--- config.mk ---
export PLATFORM = ihp-sg13g2
export DESIGN_NAME = regfile_writeback_unit_flat
export DESIGN_NICKNAME = d
export VERILOG_FILES = /design/src/rtl/regfile_writeback_if.sv /design/src/rtl/regfile_writeback_unit.sv /design/src/flat_wrapper.sv
export SDC_FILE = /design/constraint.sdc
export NUM_CORES = 1
export LEC_CHECK = 0
export BUFFER_PORTS_ARGS = -buffer_cell sg13g2_buf_2
export CAP_MARGIN = 20
export CORE_MARGIN = 25
export CORE_UTILIZATION = 47
export CTS_CLUSTER_DIAMETER = 30
export DETAILED_ROUTE_END_ITERATION = 10
export PLACE_DENSITY_LB_ADDON = 0.3
export SLEW_MARGIN = 10
export SYNTH_ARGS = -nofsm -noshare
export SYNTH_HDL_FRONTEND = slang
export SYNTH_SLANG_ARGS = --single-unit
--- constraint.sdc ---
create_clock -name clk -period 2.5 [get_ports clk]
set_input_delay 0.25 -clock clk [delete_from_list [all_inputs] [get_ports clk]]
set_output_delay 0.25 -clock clk [all_outputs]
set_load 0.01 [all_outputs]
--- src/rtl/regfile_writeback_if.sv ---
// Instruction, operand and writeback bundle between the requester/ALU side
// (master) and the register-file writeback unit (slave).
interface regfile_writeback_if #(
  parameter int DATA_WIDTH = 8,
  parameter int ADDR_WIDTH = 3
);

  logic                  instValid;
  logic                  instReady;
  logic [ADDR_WIDTH-1:0] rs1;
  logic [ADDR_WIDTH-1:0] rs2;
  logic [ADDR_WIDTH-1:0] rd;
  logic [DATA_WIDTH-1:0] readData1;
  logic [DATA_WIDTH-1:0] readData2;
  logic [DATA_WIDTH-1:0] aluResult;
  logic                  wbDone;
  logic [ADDR_WIDTH-1:0] wbAddr;
  logic [DATA_WIDTH-1:0] wbData;

  // Requester and ALU side: issues instructions, returns the ALU sum
  modport master (
    output instValid,
    output rs1,
    output rs2,
    output rd,
    output aluResult,
    input  instReady,
    input  readData1,
    input  readData2,
    input  wbDone,
    input  wbAddr,
    input  wbData
  );

  // Register-file side: supplies operands, writes the result back
  modport slave (
    input  instValid,
    input  rs1,
    input  rs2,
    input  rd,
    input  aluResult,
    output instReady,
    output readData1,
    output readData2,
    output wbDone,
    output wbAddr,
    output wbData
  );

endinterface

--- src/rtl/regfile_writeback_unit.sv ---
// Register file with operand launch and delayed ALU-result writeback.
// One instruction in flight at a time: operands are registered on accept,
// the ALU is given ALU_WAIT_CYCLES edges to settle, then aluResult lands in rd.
// A test/boot load port writes registers while idle; a debug port reads them.
module regfile_writeback_unit #(
  parameter int DATA_WIDTH      = 8,
  parameter int ADDR_WIDTH      = 3,
  parameter int ALU_WAIT_CYCLES = 1,
  parameter int ZERO_REG        = 0
) (
  input  logic                  clk,
  input  logic                  reset,
  regfile_writeback_if.slave    bus,
  input  logic                  loadEn,
  input  logic [ADDR_WIDTH-1:0] loadAddr,
  input  logic [DATA_WIDTH-1:0] loadData,
  input  logic [ADDR_WIDTH-1:0] dbgAddr,
  output logic [DATA_WIDTH-1:0] dbgData
);

  localparam int DEPTH = 2 ** ADDR_WIDTH;

  // Pre-edge counter value on the writeback edge; the counter starts at 0
  // on the accept edge, so the writeback edge sees ALU_WAIT_CYCLES-1.
  localparam logic [3:0] LAST_COUNT = 4'(ALU_WAIT_CYCLES - 1);

  typedef enum logic [0:0] {
    IDLE,
    EXEC
  } stateT;

  stateT                 state;
  logic [3:0]            waitCount;
  logic [ADDR_WIDTH-1:0] rdHold;
  logic [DATA_WIDTH-1:0] regFile [DEPTH];
  logic                  accept;

  // Register 0 is hard-wired to zero when ZERO_REG is set
  function automatic logic isZeroReg(input logic [ADDR_WIDTH-1:0] addr);
    return (ZERO_REG != 0) && (addr == '0);
  endfunction

  function automatic logic [DATA_WIDTH-1:0] readReg(input logic [ADDR_WIDTH-1:0] addr);
    return isZeroReg(addr) ? '0 : regFile[addr];
  endfunction

  // Ready only while idle and out of reset; accept is the handshake edge
  always_comb begin
    bus.instReady = (state == IDLE) && !reset;
    accept        = bus.instValid && bus.instReady;
  end

  // Debug read port is a plain combinational view of the register file
  always_comb begin
    dbgData = readReg(dbgAddr);
  end

  // Control FSM, register file, operand and writeback registers
  always_ff @(posedge clk) begin
    if (reset) begin
      state         <= IDLE;
      waitCount     <= '0;
      rdHold        <= '0;
      bus.readData1 <= '0;
      bus.readData2 <= '0;
      bus.wbDone    <= 1'b0;
      bus.wbAddr    <= '0;
      bus.wbData    <= '0;
      for (int i = 0; i < DEPTH; i++) begin
        regFile[i] <= '0;
      end
    end else begin
      bus.wbDone <= 1'b0;
      case (state)
        IDLE: begin
          if (loadEn && !isZeroReg(loadAddr)) begin
            regFile[loadAddr] <= loadData;
          end
          if (accept) begin
            bus.readData1 <= readReg(bus.rs1);
            bus.readData2 <= readReg(bus.rs2);
            rdHold        <= bus.rd;
            waitCount     <= '0;
            state         <= EXEC;
          end
        end
        EXEC: begin
          if (waitCount == LAST_COUNT) begin
            if (!isZeroReg(rdHold)) begin
              regFile[rdHold] <= bus.aluResult;
            end
            bus.wbAddr <= rdHold;
            bus.wbData <= bus.aluResult;
            bus.wbDone <= 1'b1;
            waitCount  <= '0;
            state      <= IDLE;
          end else begin
            waitCount <= waitCount + 4'd1;
          end
        end
        default: begin
          state <= IDLE;
        end
      endcase
    end
  end

endmodule

--- src/flat_wrapper.sv ---
// flat-port wrapper written by rule: the top's interface ports become plain ports
module regfile_writeback_unit_flat 
#(
  parameter int DATA_WIDTH      = 8,
  parameter int ADDR_WIDTH      = 3,
  parameter int ALU_WAIT_CYCLES = 1,
  parameter int ZERO_REG        = 0
)
  (clk, reset, loadEn, loadAddr, loadData, dbgAddr, dbgData, bus_instValid, bus_rs1, bus_rs2, bus_rd, bus_aluResult, bus_instReady, bus_readData1, bus_readData2, bus_wbDone, bus_wbAddr, bus_wbData);
  regfile_writeback_if #(.DATA_WIDTH(DATA_WIDTH), .ADDR_WIDTH(ADDR_WIDTH)) bus_i ();
  input  logic clk;
  input  logic reset;
  input  logic loadEn;
  input  logic [ADDR_WIDTH-1:0] loadAddr;
  input  logic [DATA_WIDTH-1:0] loadData;
  input  logic [ADDR_WIDTH-1:0] dbgAddr;
  output logic [DATA_WIDTH-1:0] dbgData;
  input wire logic [$bits(bus_i.instValid)-1:0] bus_instValid;
  input wire logic [$bits(bus_i.rs1)-1:0] bus_rs1;
  input wire logic [$bits(bus_i.rs2)-1:0] bus_rs2;
  input wire logic [$bits(bus_i.rd)-1:0] bus_rd;
  input wire logic [$bits(bus_i.aluResult)-1:0] bus_aluResult;
  output wire logic [$bits(bus_i.instReady)-1:0] bus_instReady;
  output wire logic [$bits(bus_i.readData1)-1:0] bus_readData1;
  output wire logic [$bits(bus_i.readData2)-1:0] bus_readData2;
  output wire logic [$bits(bus_i.wbDone)-1:0] bus_wbDone;
  output wire logic [$bits(bus_i.wbAddr)-1:0] bus_wbAddr;
  output wire logic [$bits(bus_i.wbData)-1:0] bus_wbData;
  assign bus_i.instValid = bus_instValid;
  assign bus_i.rs1 = bus_rs1;
  assign bus_i.rs2 = bus_rs2;
  assign bus_i.rd = bus_rd;
  assign bus_i.aluResult = bus_aluResult;
  assign bus_instReady = bus_i.instReady;
  assign bus_readData1 = bus_i.readData1;
  assign bus_readData2 = bus_i.readData2;
  assign bus_wbDone = bus_i.wbDone;
  assign bus_wbAddr = bus_i.wbAddr;
  assign bus_wbData = bus_i.wbData;
  regfile_writeback_unit #(.DATA_WIDTH(DATA_WIDTH), .ADDR_WIDTH(ADDR_WIDTH), .ALU_WAIT_CYCLES(ALU_WAIT_CYCLES), .ZERO_REG(ZERO_REG)) u_core (.clk(clk), .reset(reset), .bus(bus_i), .loadEn(loadEn), .loadAddr(loadAddr), .loadData(loadData), .dbgAddr(dbgAddr), .dbgData(dbgData));
endmodule
==> results by group <==
Timing
  – Final worst-path cycle share: 65.2%
  – Clock skew: 0.00745 ns
  – Fin. Hold Viols: 0
  – Fmax: 613 MHz
  – Slew HR: 73.4%
  – Setup_tns: 0 ns
  – RSZ-0062 raised after global routing: no
  – # setup viols final: 0
  – Slew Viols, Final: 0
  – Crit path time final: 1.63 ns
  – Max-fanout violation count: 1
  – Measured slew at the worst slew-check pin: 0.667 ns
  – Worst hold slack: 0.121 ns

Worst setup path
  – Crit path to: u_core.regFile[3][1]
  – R2r setup slk: 0.87 ns
  – Critical Path Max Stage Delay: 0.26 ns
  – CP dominant cell by count: buf_1
  – Worst-path cell chain: nand2b_2 > or4_1 > nor2_2 > buf_1 > buf_1 > mux2_1
  – FF-to-FF Start: u_core.waitCount[1]
  – Arrival time at the worst endpoint: 1.82 ns
  – Worst R2R Path Depth: 6
  – Crit path launch: u_core.waitCount[1]
  – Setup CP Type: flip-flop to flip-flop
  – FF-to-FF End: u_core.regFile[3][1]
  – Crit end category: flip-flop
  – Max stage delay cell, worst path: buf_1
  – Critical Path Fanout Max: 8
  – CP Data Required Time: 2.69 ns
  – Critical Path Start Type: flip-flop

Hold path
  – Hold Path Depth: 3
  – Class of the worst hold path: input port to flip-flop

Logic synthesis
  – Mean area per synthesized cell: 18.4 sq um
  – Sequential-to-total area share from yosys stat: 36.0%
  – Post-Synthesis Cells: 741
  – Post-synth cell types: 28
  – YS warnings: 1
  – Mapped cell area: 13600 sq um
  – #FFs+latches synth: 100

Final layout
  – Final Cell Area: 15300 sq um
  – Antenna fix cells: 0
  – Share of cells above drive strength 1: 10.2%
  – Non-Filler Instances: 928
  – Number of nets in the layout: 953
  – Area Growth Syn to Fin: 12.8%

Floorplanning
  – Top-Level Pins: 72
  – Die boundary height: 220 microns
  – CORE AREA: 28200 sq um
  – Initial core utilization: 48.3%
  – Rows: 44
  – Die area: 48500 sq um
  – # Taps: 0
  – Die Wd: 220 microns

Place
  – DP Area: 14500 sq um
  – Post-DP HPWL: 22800 microns
  – IO Port Bufs: 71
  – Placer Congestion: 0.547
  – Placed insts: 899

Job
  – Max-Cap Viols: 0

Power
  – Leakage power: 884 nW
  – PwrDens: 277 nW/um^2
  – VDD IR-drop max: 3.23 mV

CTS
  – Clock sink count: 100
  – TritonCTS clock tree: done
  – # resized after CTS: 0
  – Post CTS Setup Buffer Count: 0
  – Max Root-Sink Buffers: 2
  – Htree depth: 4
  – Clock root buffer: buf_8
  – Worst-skew pair later-pin latency: 0.31 ns
  – TritonCTS Buffers: 17
  – CTS hold repair buffers: 0
  – CTS clk-pin slew, worst paths: 0.03 ns

Route
  – Routed length per instance: 32.1 microns
  – Vias per cell: 6.18
  – Drc violations: 0
  – Drt pass-1 iters: 4
  – Remaining antenna violation count: 0
  – Starting DRT DRC Count: 383
  – Final WL: 29700 microns
  – Via count: 5733

Global routing
  – Largest net degree at the start of global routing: 17
  – Initial antenna violation count: 0
  – Tot GR Track Use: 8.29%
  – First-pass GRT wire length: 44700 microns
  – Gr ovfl total: 0
  – Vias in the first global route: 5945

Run status
  – Failing checks: fanout limit
  – Run status: complete, but fails checks
[cell usage after synthesis]
cell,instances,area (sq um)
buf_8,3,70.8
tiehi,1,7.26
nand3b_1,2,25.4
or2_1,1,9.07
mux2_1,201,3650
nor4_2,1,21.8
buf_2,26,236
buf_1,49,356
a21oi_1,19,172
mux4_1,32,1220
nor2b_1,65,590
or4_1,3,43.5
nor3_1,11,99.8
o21ai_1,82,744
nand2_2,1,10.9
inv_1,7,38.1
nand4_1,2,21.8
nor4_1,1,10.9
buf_4,4,58.1
nand2b_2,1,14.5
dfrbpq_1,100,4900
nand3_1,5,45.4
nor2_2,2,21.8
nand2b_1,68,617
nand2_1,42,305
buf_16,6,272
or3_1,1,12.7
nor2_1,5,36.3
[kinds of logic (layout without fill, tap and decap cells)]
group | count (synthesis) | after routing | share of synthesized area, %
multiplexers | 233 | 233 | 35.8
AND/OR/NAND/NOR | 211 | 211 | 13.9
AO/OA/AOI/OAI | 101 | 101 | 6.74
flip-flops | 100 | 100 | 36.0
buffers and inverters | 95 | 183 | 7.58
other | 1 | 100 | 0.0533
[registers in the layout (all words and copies together), names as in the netlist]
signal                count
u_core.bus.readData1      8
u_core.regFile           64
u_core.bus.wbData         8
u_core.bus.wbDone         1
u_core.bus.wbAddr         3
u_core.bus.readData2      8
u_core.waitCount          4
u_core.state              1
u_core.rdHold             3
[layout by cell type (no fill, tap or decap), types with 2 or more instances in the layout]
cell type and n:
a21oi_1 19, nand2b_1 68, mux4_1 32, or4_1 3, inv_1 19, tiehi 100, buf_1 74, buf_2 72
mux2_1 201, nand3_1 5, nand2_1 42, buf_16 16, nand4_1 2, nor3_1 11, nor2_2 2, o21ai_1 82
nor2_1 5, dfrbpq_1 100, nand3b_1 2, nor2b_1 65
[report_power, final]
group | total (W) | switching, W | internal [W]
logic | 0.000487 | 0.000238 | 0.000249
registers | 0.00229 | 0.0000397 | 0.00225
clock network | 0.00148 | 0.000507 | 0.000974
total | 0.00426 | 0.000784 | 0.00347
[per-layer routing]
layer	wire (microns)	share of wire [%]	track usage, %
Metal2	14700	50	19.7
Metal3	14000	47	13.8
Metal4	998	3.4	0.282
Metal5	0	0	0
[critical path: cells and delay by family, from the launching register on]
kind / cells / cell delay, ns
buf+inv: 2 / 0.50
flops: 1 / 0.24
simple gates: 3 / 0.58
mux: 1 / 0.21
[stage by stage]
step | power [W] | setup WS, ns | utilization (%)
after floorplan | 0.00269 | 1.20 | -
after global placement | 0.00279 | 0.901 | 51.6
after detailed placement | 0.00279 | 0.899 | 51.6
after CTS | 0.00427 | 0.899 | 54.5
after global routing | 0.00438 | 0.801 | 54.5
final | 0.00426 | 0.869 | 54.5
[area by class of cell]
type	count	area (sq um)
multi-input cells	545	7670
repair buffers	147	1200
fillers	1560	12800
tie cells	100	726
flip-flops and latches	100	4900
inverters	7	38.1
clock inverters	12	65.3
clock buffers	17	749
[how the worst min path moves through the flow]
stage                                  startpoint                 endpoint
after floorplan           u_core.bus.readData1[0]  u_core.bus.readData1[0]
after global placement    u_core.bus.readData1[7]  u_core.bus.readData1[7]
after detailed placement  u_core.bus.readData2[5]  u_core.bus.readData2[5]
after CTS                               bus_rd[1]         u_core.rdHold[1]
after global routing                    bus_rd[1]         u_core.rdHold[1]
final                                   bus_rd[1]         u_core.rdHold[1]
(Power assumes the default switching activity.)
